==> src/rtl/tick_stop_gen.sv <==
// tick_stop_gen: free-running tick divider plus synchronised, debounced STOP button producing press pulses and a toggled stop level
//   ck        : board clock, rising edge
//   rs        : synchronous active-high reset
//   btn_stop  : raw asynchronous bouncy push-button, 1 = pressed
//   tick      : one-cycle pulse every DIV cycles
//   btn_clean : debounced button level
//   press     : one-cycle pulse on each debounced press
//   stop      : stop-mode level, toggles on every press
module tick_stop_gen #(
  parameter int DIV = 50000000,
  parameter int DB_CYCLES = 1000000
) (
  input  logic ck,
  input  logic rs,
  input  logic btn_stop,
  output logic tick,
  output logic btn_clean,
  output logic press,
  output logic stop
);
  localparam int DW = $clog2(DIV);
  localparam int CW = $clog2(DB_CYCLES) + 1;
  logic [DW-1:0] div_cnt;
  logic [CW-1:0] db_cnt;
  logic sync1, sync2, btn_clean_d, div_wrap, db_done, rise;
  always_comb begin
    div_wrap = div_cnt == DW'(DIV - 1);
    db_done  = db_cnt == CW'(DB_CYCLES - 1);
    rise     = btn_clean & ~btn_clean_d;
  end
  always_ff @(posedge ck) begin
    if (rs) begin
      sync1       <= 1'b0;
      sync2       <= 1'b0;
      db_cnt      <= '0;
      btn_clean   <= 1'b0;
      btn_clean_d <= 1'b0;
      press       <= 1'b0;
      div_cnt     <= '0;
      tick        <= 1'b0;
      stop        <= 1'b0;
    end else begin
      div_cnt     <= div_wrap ? '0 : div_cnt + 1'b1;
      tick        <= div_wrap;
      sync1       <= btn_stop;
      sync2       <= sync1;
      db_cnt      <= (sync2 == btn_clean || db_done) ? '0 : db_cnt + 1'b1;
      btn_clean   <= (sync2 != btn_clean && db_done) ? sync2 : btn_clean;
      btn_clean_d <= btn_clean;
      press       <= rise;
      stop        <= stop ^ rise;
    end
  end
endmodule

==> config.mk <==
export PLATFORM = asap7
export DESIGN_NAME = tick_stop_gen
export DESIGN_NICKNAME = d
export VERILOG_FILES = /design/src/rtl/tick_stop_gen.sv
export SDC_FILE = /design/constraint.sdc
export NUM_CORES = 1
export LEC_CHECK = 0
export BUFFER_PORTS_ARGS = -buffer_cell BUFx2_ASAP7_75t_R
export CAP_MARGIN = 20
export CORE_ASPECT_RATIO = 1.5
export CORE_MARGIN = 1
export CORE_UTILIZATION = 45
export CORNER = BC
export CTS_BUF_LIST = BUFx16f_ASAP7_75t_R
export DETAILED_ROUTE_END_ITERATION = 7
export GPL_TIMING_DRIVEN = 0
export HOLD_SLACK_MARGIN = 8.0
export SYNTH_ARGS = -nofsm -noshare
export SYNTH_HDL_FRONTEND = slang
export SYNTH_SLANG_ARGS = --single-unit
==> constraint.sdc <==
# times in ps, capacitances in fF
create_clock -name ck -period 250 [get_ports ck]
set_input_delay 25 -clock ck [delete_from_list [all_inputs] [get_ports ck]]
set_output_delay 25 -clock ck [all_outputs]
set_load 0.5 [all_outputs]
==> flow_metrics.tcl, run 1 <==
set metrics [dict create \
    fin_skew_ps 3.332 \
    slew_headroom_pct 84.81 \
    power_density_nw_per_um2 15420 \
    power_uw 658.7 \
    crit_family "simple AND/OR/NAND/NOR gates" \
    path_cells "OR5x1 -> BUFx6f -> OR4x1 -> BUFx3 -> XOR2x2 -> AND2x2" \
    use_m4_pct 1.388 \
    numPortBuffers 6 \
    path_max_fanout 10 \
    drive_above_1_share_pct 26.79 \
    reg2reg_from "div_cnt[0]$_SDFF_PP0_" \
    synth_area_um2 37.95 \
    synth_area_leader_cell "DFFHQNx1" \
    final_util_pct 51.79 \
    m3_usage_pct 15.17 \
    cts_resized 0 \
    instances_no_fill 362 \
    postRouteWirelength_um 614 \
    p_leak_nw 24.35 \
    rsz0062_at_grt "no" \
    min_path_type "primary input to flip-flop" \
    numClockSinks 54 \
    htree_levels 2 \
    groute.usage.overall_pct 6.260 \
    drc 0 \
    diodes 0 \
    syn_nets 267 \
    ys_types 30 \
    die_h_um 13.25 \
    holdBufCountCts 2 \
    postCtsSetupBuffers 0 \
    whs_ps 13.92 \
    clk_path_buf_depth 2 \
    min_from "rs" \
    synthFlopType "DFFHQNx1" \
    cp_num_buf_inv 2 \
    coreArea_um2 82.49 \
    cp.arrival_ps 236 \
    wl_per_cell_um 1.696 \
    drt-initial-drc-count 43 \
    clockRootBuffer "BUFx16f" \
    m2_usage_pct 11.38 \
    final_max_slew_viol_count 0 \
    r2r_cells 6 \
    grt_overflow 0 \
    cap_violations 0 \
    fp-row-count 41 \
    dp_hpwl_um 449.3 \
    synth_area_leaders "DFFHQNx1 41%, OAI21x1 4.6%, OR4x1 4.6%" \
    hold_violations 0 \
    min_to "btn_clean_d$_SDFF_PP0_" \
    startpoint_type "flip-flop" \
    place.gp.congestion 0.5496 \
    fin_crit_sh_pct 83.96 \
    tightestPinTransition_ps 48.62 \
    period_minus_slack_ps 209.9 \
    critPathMaxStageDelay_ps 48 \
    start_util_pct 46.01 \
    min_path_cells 3 \
    synth.most_common_cell "DFFHQNx1" \
    synthArstFlopShare_pct 0 \
    critical_path_class "flip-flop to flip-flop" \
    dieArea_um2 125.8 \
    status "complete, no violations" \
    setup_violations 0 \
    cp.required_ps 276 \
    yosysSeqAreaShare_pct 41.49 \
    clkLatencyLatePin_ps 33 \
    r2r_end "div_cnt[12]$_SDFF_PP0_" \
    reg2reg_slack_ps 40 \
    fin_nets 282 \
    end_kind "flip-flop" \
    grt_pass1_vias 2351 \
    io_pins 7 \
    area_growth_pct 12.56 \
    fmax_mhz 4764 \
    yosys_register_bits 54 \
    tritoncts "built" \
    postRouteAntennaNets 0 \
    die_w_um 9.498 \
    grt_pass1_wl_mm 1.029 \
    via_per_inst 6.591 \
    path_clk_slew_ps 11 \
    critPathSlowestCell "DFFHQNx1" \
    syn_inst 264 \
    yosysWarnings 1 \
    dp_cells 352 \
    grt_max_degree 17 \
    grt-busiest-layer "M3" \
    synth.top_cell.area_share_pct 41.49 \
    drtPass1Iterations 3 \
    vias 2386 \
    irDropWorstVdd_mv 5.708 \
    synth_common_cells "54 x DFFHQNx1, 21 x INVx1, 18 x OR3x1" \
    setup-tns-final_ps 0 \
    avgSynthCellArea_um2 0.1438 \
    numCtsBuffers 5 \
]
## cells by family after synthesis
| group | share of synthesized area (%) |
|---|---|
| AOI/OAI and AO/OA | 17.83 |
| xor gates and xnor gates | 3.381 |
| buffers and inverters | 5.378 |
| DFF | 41.49 |
| and+or+nand+nor | 31.92 |
## cells in the final DEF (no fill, tap or decap)
master and instances:
NAND2x1 11, OR3x1 18, BUFx2 17, AND2x2 10
NOR3x1 7, AO31x2 5, AND4x1 6, AOI211x1 7
OA211x2 8, OR2x2 7, BUFx16f 5, BUFx6f 2
AOI21x1 2, OAI21x1 15, OA31x2 3, DFFHQNx1 54
AOI221x1 2, OR3x2 1, AND5x1 8, OR4x1 17
OR2x4 1, XNOR2x2 3, NOR2x1 12, INVx3 1
OA21x2 3, AO21x1 1, INVx1 21, BUFx3 2
XOR2x2 5, OR5x1 6, AND3x1 16, INVx2 2
NAND3x1 2
## layer usage
| layer | vias up | routed length (um) | part of all wire [%] |
|---|---|---|---|
| M7 | - | 0 | 0 |
| M6 | 0 | 0 | 0 |
| M5 | 0 | 14 | 2.3 |
| M4 | 14 | 19 | 3.1 |
| M3 | 48 | 361 | 59 |
| M2 | 1332 | 218 | 36 |
| M1 | 992 | - | - |
## through the flow
stage	cell area, um^2	setup slack, ps
after floorplan	37.95	45.89
after global placement	40.78	35.15
after detailed placement	40.78	34.91
after CTS	42.72	38.72
after global routing	42.72	34.09
final	42.72	40.09
## power breakdown
part           leakage (nW)  total, mW  internal, mW  switching, mW
clock network          1.74      0.311         0.187          0.124
logic                  13.7     0.0151       0.00719        0.00786
registers              8.89      0.332         0.330        0.00267
total                  24.4      0.659         0.524          0.135
## sequential cells by signal (all words and copies together) (netlist names)
signal,cells
db_cnt,21
btn_clean,1
div_cnt,26
sync1,1
btn_clean_d,1
tick,1
stop,1
sync2,1
press,1
## final cells by class
| cell class | count | area, um^2 |
|---|---|---|
| Fill cell | 458 | 39.77 |
| Multi-Input combinational cell | 176 | 20.16 |
| Sequential cell | 54 | 15.75 |
| Tap cell | 82 | 2.391 |
| Clock buffer | 5 | 1.604 |
| Buffer | 13 | 1.123 |
| Inverter | 21 | 0.9185 |
| Timing Repair Buffer | 8 | 0.5832 |
| Clock inverter | 3 | 0.1895 |
## how the worst max path moves through the flow
| stage | depth (start not counted) | from | endpoint | slack (ps) |
|---|---|---|---|---|
| CTS | 6 | div_cnt[0]$_SDFF_PP0_ | div_cnt[12]$_SDFF_PP0_ | 39 |
| global route | 6 | div_cnt[0]$_SDFF_PP0_ | div_cnt[12]$_SDFF_PP0_ | 34 |
| global placement | 6 | div_cnt[0]$_SDFF_PP0_ | div_cnt[12]$_SDFF_PP0_ | 35 |
| finish | 6 | div_cnt[0]$_SDFF_PP0_ | div_cnt[12]$_SDFF_PP0_ | 40 |
| floorplan | 6 | div_cnt[0]$_SDFF_PP0_ | div_cnt[12]$_SDFF_PP0_ | 46 |
| detailed placement | 6 | div_cnt[0]$_SDFF_PP0_ | div_cnt[12]$_SDFF_PP0_ | 35 |
## tightest hold or removal path, stage by stage
cell and delay [ps]:
BUFx2 10, BUFx2 15, NOR2x1 7
No activity file was read; power rests on OpenSTA's default activity.
==> run 2, diff against run 1 <==
==> constraint.sdc (replaced) <==
# times in ps, capacitances in fF
create_clock -name ck -period 200 [get_ports ck]
set_input_delay 20 -clock ck [delete_from_list [all_inputs] [get_ports ck]]
set_output_delay 20 -clock ck [all_outputs]
set_load 0.5 [all_outputs]
==> run 2 against run 1 <==
Compared with the run above:
- first-iteration DRC count shrank 14%
- maximum frequency grew 6.2%
- cell count grew 3.9%
- combinational power grew 60%
- largest cell class unchanged
==> flow_metrics.tcl, run 2 (synthesis results as in run 1) <==
set metrics [dict create \
    diodes 0 \
    drtPass1Iterations 3 \
    vias 2448 \
    dieArea_um2 125.8 \
    cap_violations 0 \
    top_regs "div_cnt (26), db_cnt (21)" \
    dp_slack_ps -13.77 \
    via_per_inst 6.511 \
    largest_reg_flops 26 \
    slew_headroom_pct 84.52 \
    grt_pass1_vias 2383 \
    max_flop_register "div_cnt" \
    numCtsBuffers 5 \
    setup_slack_ps 2.375 \
    irDropWorstVdd_mv 6.528 \
    m2_usage_pct 12.52 \
    rsz0062_at_grt "yes" \
    start_util_pct 46.01 \
    tritoncts "built" \
    coreArea_um2 82.49 \
    reg2reg_slack_ps 2 \
    clockRootBuffer "BUFx16f" \
    wl_per_cell_um 1.686 \
    die_w_um 9.498 \
    fin_skew_ps 3.213 \
    fp-row-count 41 \
    fin_area_um2 44.16 \
    area_growth_pct 16.36 \
    grt_max_degree 17 \
    postRouteWirelength_um 634 \
    io_pins 7 \
    whs_ps 11.02 \
    clk_path_buf_depth 2 \
    tightestPinTransition_ps 49.55 \
    die_h_um 13.25 \
    postRouteAntennaNets 0 \
    grt-busiest-layer "M3" \
    cp.arrival_ps 226 \
    fmax_mhz 5060 \
    htree_levels 2 \
    fin_nets 296 \
    m3_length_um 366 \
    post_dp_cell_area_um2 40.84 \
    hold_violations 0 \
    grt_overflow 0 \
    p_leak_nw 26.96 \
    numPortBuffers 6 \
    use_m4_pct 1.521 \
    setup_violations 0 \
    m4WireLength_um 18 \
    path_clk_slew_ps 12 \
    cp.required_ps 228 \
    power_density_nw_per_um2 18740 \
    final_cell_mix "50 x DFFHQNx1, 21 x INVx1, 18 x OR3x1" \
    final_max_slew_viol_count 0 \
    min_path_type "primary input to flip-flop" \
    drt-initial-drc-count 37 \
    drive_above_1_share_pct 31.97 \
    end_kind "flip-flop" \
    path_max_fanout 10 \
    groute.usage.overall_pct 6.380 \
    status "complete, no violations" \
    m2_length_um 234 \
    clkLatencyLatePin_ps 34 \
    fin_crit_sh_pct 98.81 \
    startpoint_type "flip-flop" \
    period_minus_slack_ps 197.6 \
    dp_hpwl_um 436.3 \
    numClockSinks 54 \
    final_common_cell "DFFHQNx1" \
    critical_path_class "flip-flop to flip-flop" \
    place.gp.congestion 0.5509 \
    fillers 437 \
    drc 0 \
    m3_usage_pct 14.69 \
    grt_pass1_wl_mm 1.046 \
]
run 2: metrics by stage:
step	power, mW	TNS, ps	util (%)	cells
2_1_floorplan	0.4413	-5.636	-	264
3_3_place_gp	0.4451	-127.0	49.51	352
3_5_place_dp	0.4452	-133.0	49.51	352
4_1_cts	0.8334	0	52.95	372
5_1_grt	0.8438	-1.210	53.53	376
6_report	0.8276	0	53.53	376
run 2: repair_timing:
item                                   4_1_cts  5_1_grt
gates cloned                                 0        1
setup endpoints to repair                   16       13
endpoints found under the hold margin        4        0
setup buffers                                9        3
gates resized for setup                      3        7
pin swaps                                    4        2
hold buffers                                 3        0
run 2: layer usage:
metal,vias to the layer above,part of all wire [%]
M7,-,0
M5,0,2.2
M4,14,2.8
M3,57,58
M6,0,0
M2,1357,37
M1,1020,-
run 2: area by class of cell:
cell class / count / area (um^2) / area share, %
multi-input combinational: 176 / 20.18 / 45.69
sequential: 54 / 15.80 / 35.79
tap: 82 / 2.391 / 5.414
timing repair buffer: 22 / 1.793 / 4.061
clock buffer: 5 / 1.604 / 3.632
buffer: 13 / 1.283 / 2.905
inverter: 21 / 0.9185 / 2.080
clock inverter: 3 / 0.1895 / 0.4292
run 2: worst paths after layout:
check | startpoint | cells after the start | endpoint
min reg2reg | sync1$_SDFF_PP0_ | 1 | sync2$_SDFF_PP0_
min | btn_stop | 3 | sync1$_SDFF_PP0_
max | div_cnt[22]$_SDFF_PP0_ | 5 | div_cnt[24]$_SDFF_PP0_
max reg2reg | div_cnt[22]$_SDFF_PP0_ | 5 | div_cnt[24]$_SDFF_PP0_
run 2: power by group:
part           internal, mW  total, mW  switching, mW
Clock                 0.234      0.390          0.156
Combinational        0.0119     0.0242         0.0123
Sequential            0.412      0.414        0.00155
run 2: critical path, stage by stage (launching register included):
cell and delay (ps):
DFFHQNx1 44, OR4x1 38, OR5x1 37, OA31x2 25, BUFx6f 18, OA211x2 28
==> run 3, diff against run 2 <==
--- a/config.mk
+++ b/config.mk
@@ -5,6 +5,7 @@
 export SDC_FILE = /design/constraint.sdc
 export NUM_CORES = 1
 export LEC_CHECK = 0
+export ABC_AREA = 1
 export BUFFER_PORTS_ARGS = -buffer_cell BUFx2_ASAP7_75t_R
 export CAP_MARGIN = 20
 export CORE_ASPECT_RATIO = 1.5
==> run 3 against run 2 <==
Compared with the run above:
- wire length increased by 5.2%
- cell count increased by 24%
- register-to-register slack improved by 9.9 ps
- global-route usage decreased by 0.36 points
- non-clock buffer count decreased by 17
- worst hold slack got worse by 1.5 ps
- clock skew decreased by 0.66 ps
- sequential share of layout area decreased by 5.7 points
- synthesized cell count increased by 36%
- first-iteration DRC count increased by 19%
- highest routed layer unchanged
==> flow_metrics.tcl, run 3 <==
set metrics [dict create \
    reg2reg_from "div_cnt[16]$_SDFF_PP0_" \
    critical_path_class "flip-flop to flip-flop" \
    dieArea_um2 149.7 \
    yosysWarnings 1 \
    synth_common_cells "80 x NOR2x1, 54 x DFFHQNx1, 45 x NAND2x1" \
    io_pins 7 \
    status "complete, no violations" \
    swShare_pct 20.15 \
    drtPass1Iterations 2 \
    clk_path_buf_depth 2 \
    groute.usage.overall_pct 6.024 \
    dp_hpwl_um 525 \
    p_clk_share_pct 49.2 \
    avgSynthCellArea_um2 0.1304 \
    path_max_fanout 10 \
    slew_headroom_pct 83.02 \
    final_cell_mix "80 x NOR2x1, 53 x DFFHQNx1, 43 x NAND2x1" \
    whs_ps 9.511 \
    critPathMaxStageDelay_ps 52 \
    dp_cells 455 \
    yosysSeqAreaShare_pct 33.62 \
    instances_no_fill 467 \
    setup_violations 0 \
    path_clk_slew_ps 11 \
    via_per_inst 5.585 \
    path_cells "INVx1 -> NOR2x1 -> NAND2x1 -> NOR2x1 -> NAND2x2 -> OAI21x1 -> BUFx12f -> AOI21x1" \
    fin_skew_ps 2.549 \
    htree_levels 2 \
    max_flop_register "div_cnt" \
    wl_per_cell_um 1.428 \
    final_util_pct 52.20 \
    top_regs "div_cnt (26), db_cnt (21)" \
    period_minus_slack_ps 187.8 \
    startpoint "div_cnt[16]$_SDFF_PP0_" \
    cap_violations 0 \
    syn_inst 359 \
    grt_max_degree 16 \
    pwr-share-seq_pct 47.3 \
    synth_area_leader_cell "DFFHQNx1" \
    drive_above_1_share_pct 23.61 \
    grt_overflow 0 \
    reg2reg_slack_ps 12 \
    final_max_slew_viol_count 0 \
    numCtsBuffers 5 \
    synth_area_leaders "DFFHQNx1 34%, NOR2x1 15%, NAND2x1 8.4%" \
    area_growth_pct 11.89 \
    grt_pass1_wl_mm 1.155 \
    yosys_register_bits 54 \
    cp.arrival_ps 212 \
    die_w_um 10.33 \
    drt-initial-drc-count 44 \
    fin_nets 380 \
    clockRootBuffer "BUFx16f" \
    diodes 0 \
    die_h_um 14.49 \
    hold_violations 0 \
    r2r_end "div_cnt[23]$_SDFF_PP0_" \
    power_density_nw_per_um2 16740 \
    coreArea_um2 100.4 \
    postRouteAntennaNets 0 \
    critPathSlowestCell "DFFHQNx2" \
    critPathCapture "div_cnt[23]$_SDFF_PP0_" \
    fin_crit_sh_pct 93.88 \
    start_util_pct 46.65 \
    cp.required_ps 224 \
    synth.top_cell.area_share_pct 33.62 \
    end_kind "flip-flop" \
    crit_top_cell "NOR2x1" \
    tightestPinTransition_ps 54.34 \
    switchingPower_uw 176.8 \
    postRouteWirelength_um 667 \
    irDropWorstVdd_mv 5.489 \
    largest_reg_flops 26 \
    fmax_mhz 5326 \
    startpoint_type "flip-flop" \
    vias 2608 \
    drc 0 \
    clkLatencyLatePin_ps 33 \
    ys_types 22 \
    r2r_cells 8 \
    place.gp.congestion 0.5361 \
    p_leak_nw 30.19 \
    numClockSinks 54 \
    grt_pass1_vias 2690 \
    final_common_cell "NOR2x1" \
    fp-row-count 45 \
    syn_nets 362 \
    min_path_type "primary input to flip-flop" \
    synthArstFlopShare_pct 0 \
    tritoncts "built" \
    synthFlopType "DFFHQNx1" \
    rsz0062_at_grt "no" \
    numPortBuffers 6 \
    internal_power_uw 700.3 \
    comb_power_share_pct 3.5 \
    synth.most_common_cell "NOR2x1" \
    synth_area_um2 46.83 \
]
-- run 3: cell types whose count changed after synthesis, sizes merged, moves of 12 or more --
cell / delta
NOR2: +82
INV: +19
AOI21: +16
NAND2: +38
OR4: -17
NAND3: +12
OR3: -19
-- run 3: stage by stage --
step	total power [mW]	cell area (um^2)	setup WS [ps]	TNS, ps
finish	0.8772	52.40	12.25	0
global route	0.8967	52.40	0.1183	0
CTS	0.8835	52.01	1.318	0
global placement	0.4554	49.89	-1.107	-3.309
floorplan	0.4518	46.83	14.63	0
detailed placement	0.4555	49.89	-1.072	-4.100
-- run 3: cell type report --
type | instances | area, um^2
buffer | 7 | 1.035
sequential | 54 | 15.76
multi-input combinational | 258 | 28.42
tap | 90 | 2.624
fill | 557 | 47.98
timing repair buffer | 11 | 0.8456
inverter | 40 | 1.750
clock inverter | 1 | 0.04374
clock buffer | 6 | 1.925
-- run 3: what timing repair did --
item | in CTS | in global routing
endpoints found under the hold margin | 4 | 0
setup endpoints to repair | 0 | 23
gates resized for setup | 0 | 3
hold buffers | 2 | 0
setup buffers | 0 | 3
-- run 3: worst min-delay path by stage --
stage	from	to	slack, ps	cells after the start
after global routing	rs	sync2$_SDFF_PP0_	9	3
after global placement	rs	sync2$_SDFF_PP0_	33	2
after CTS	rs	sync2$_SDFF_PP0_	8	3
after detailed placement	rs	sync2$_SDFF_PP0_	33	2
final	rs	sync2$_SDFF_PP0_	10	3
after floorplan	rs	sync2$_SDFF_PP0_	15	1
-- run 3: logic make-up (layout without fill, tap and decap cells) --
| logic type | count (synthesis) | in the layout | synth area share [%] |
|---|---|---|---|
| AOI/OAI and AO/OA | 45 | 45 | 10.71 |
| xor gates and xnor gates | 23 | 23 | 7.877 |
| buffers and inverters | 47 | 65 | 5.946 |
| DFF | 54 | 54 | 33.62 |
| and+or+nand+nor | 190 | 190 | 41.84 |
-- run 3: power groups by stage --
stage / Sequential, mW / Clock (mW) / Combinational [mW]
CTS: 0.415 / 0.438 / 0.0296
global route: 0.415 / 0.450 / 0.0322
detailed placement: 0.427 / 0 / 0.0287
finish: 0.415 / 0.431 / 0.0310
floorplan: 0.427 / 0 / 0.0252
global placement: 0.427 / 0 / 0.0286
-- run 3: critical path: cells and delay by family (launching register included) --
family,cells,cell delay (ps)
DFF,1,52
and+or+nand+nor,4,47
buffers and inverters,2,41
AOI/OAI and AO/OA,2,33
-- run 3: layer usage --
metal  vias to the layer above  routed length (um)  global-route usage (%)
M3                          17                 404                   14.81
M1                        1144                   -                       -
M4                          14                   9                   1.199
M6                           0                   0                       0
M5                           0                  17                   2.294
M7                           -                   0                       0
M2                        1433                 235                   10.39
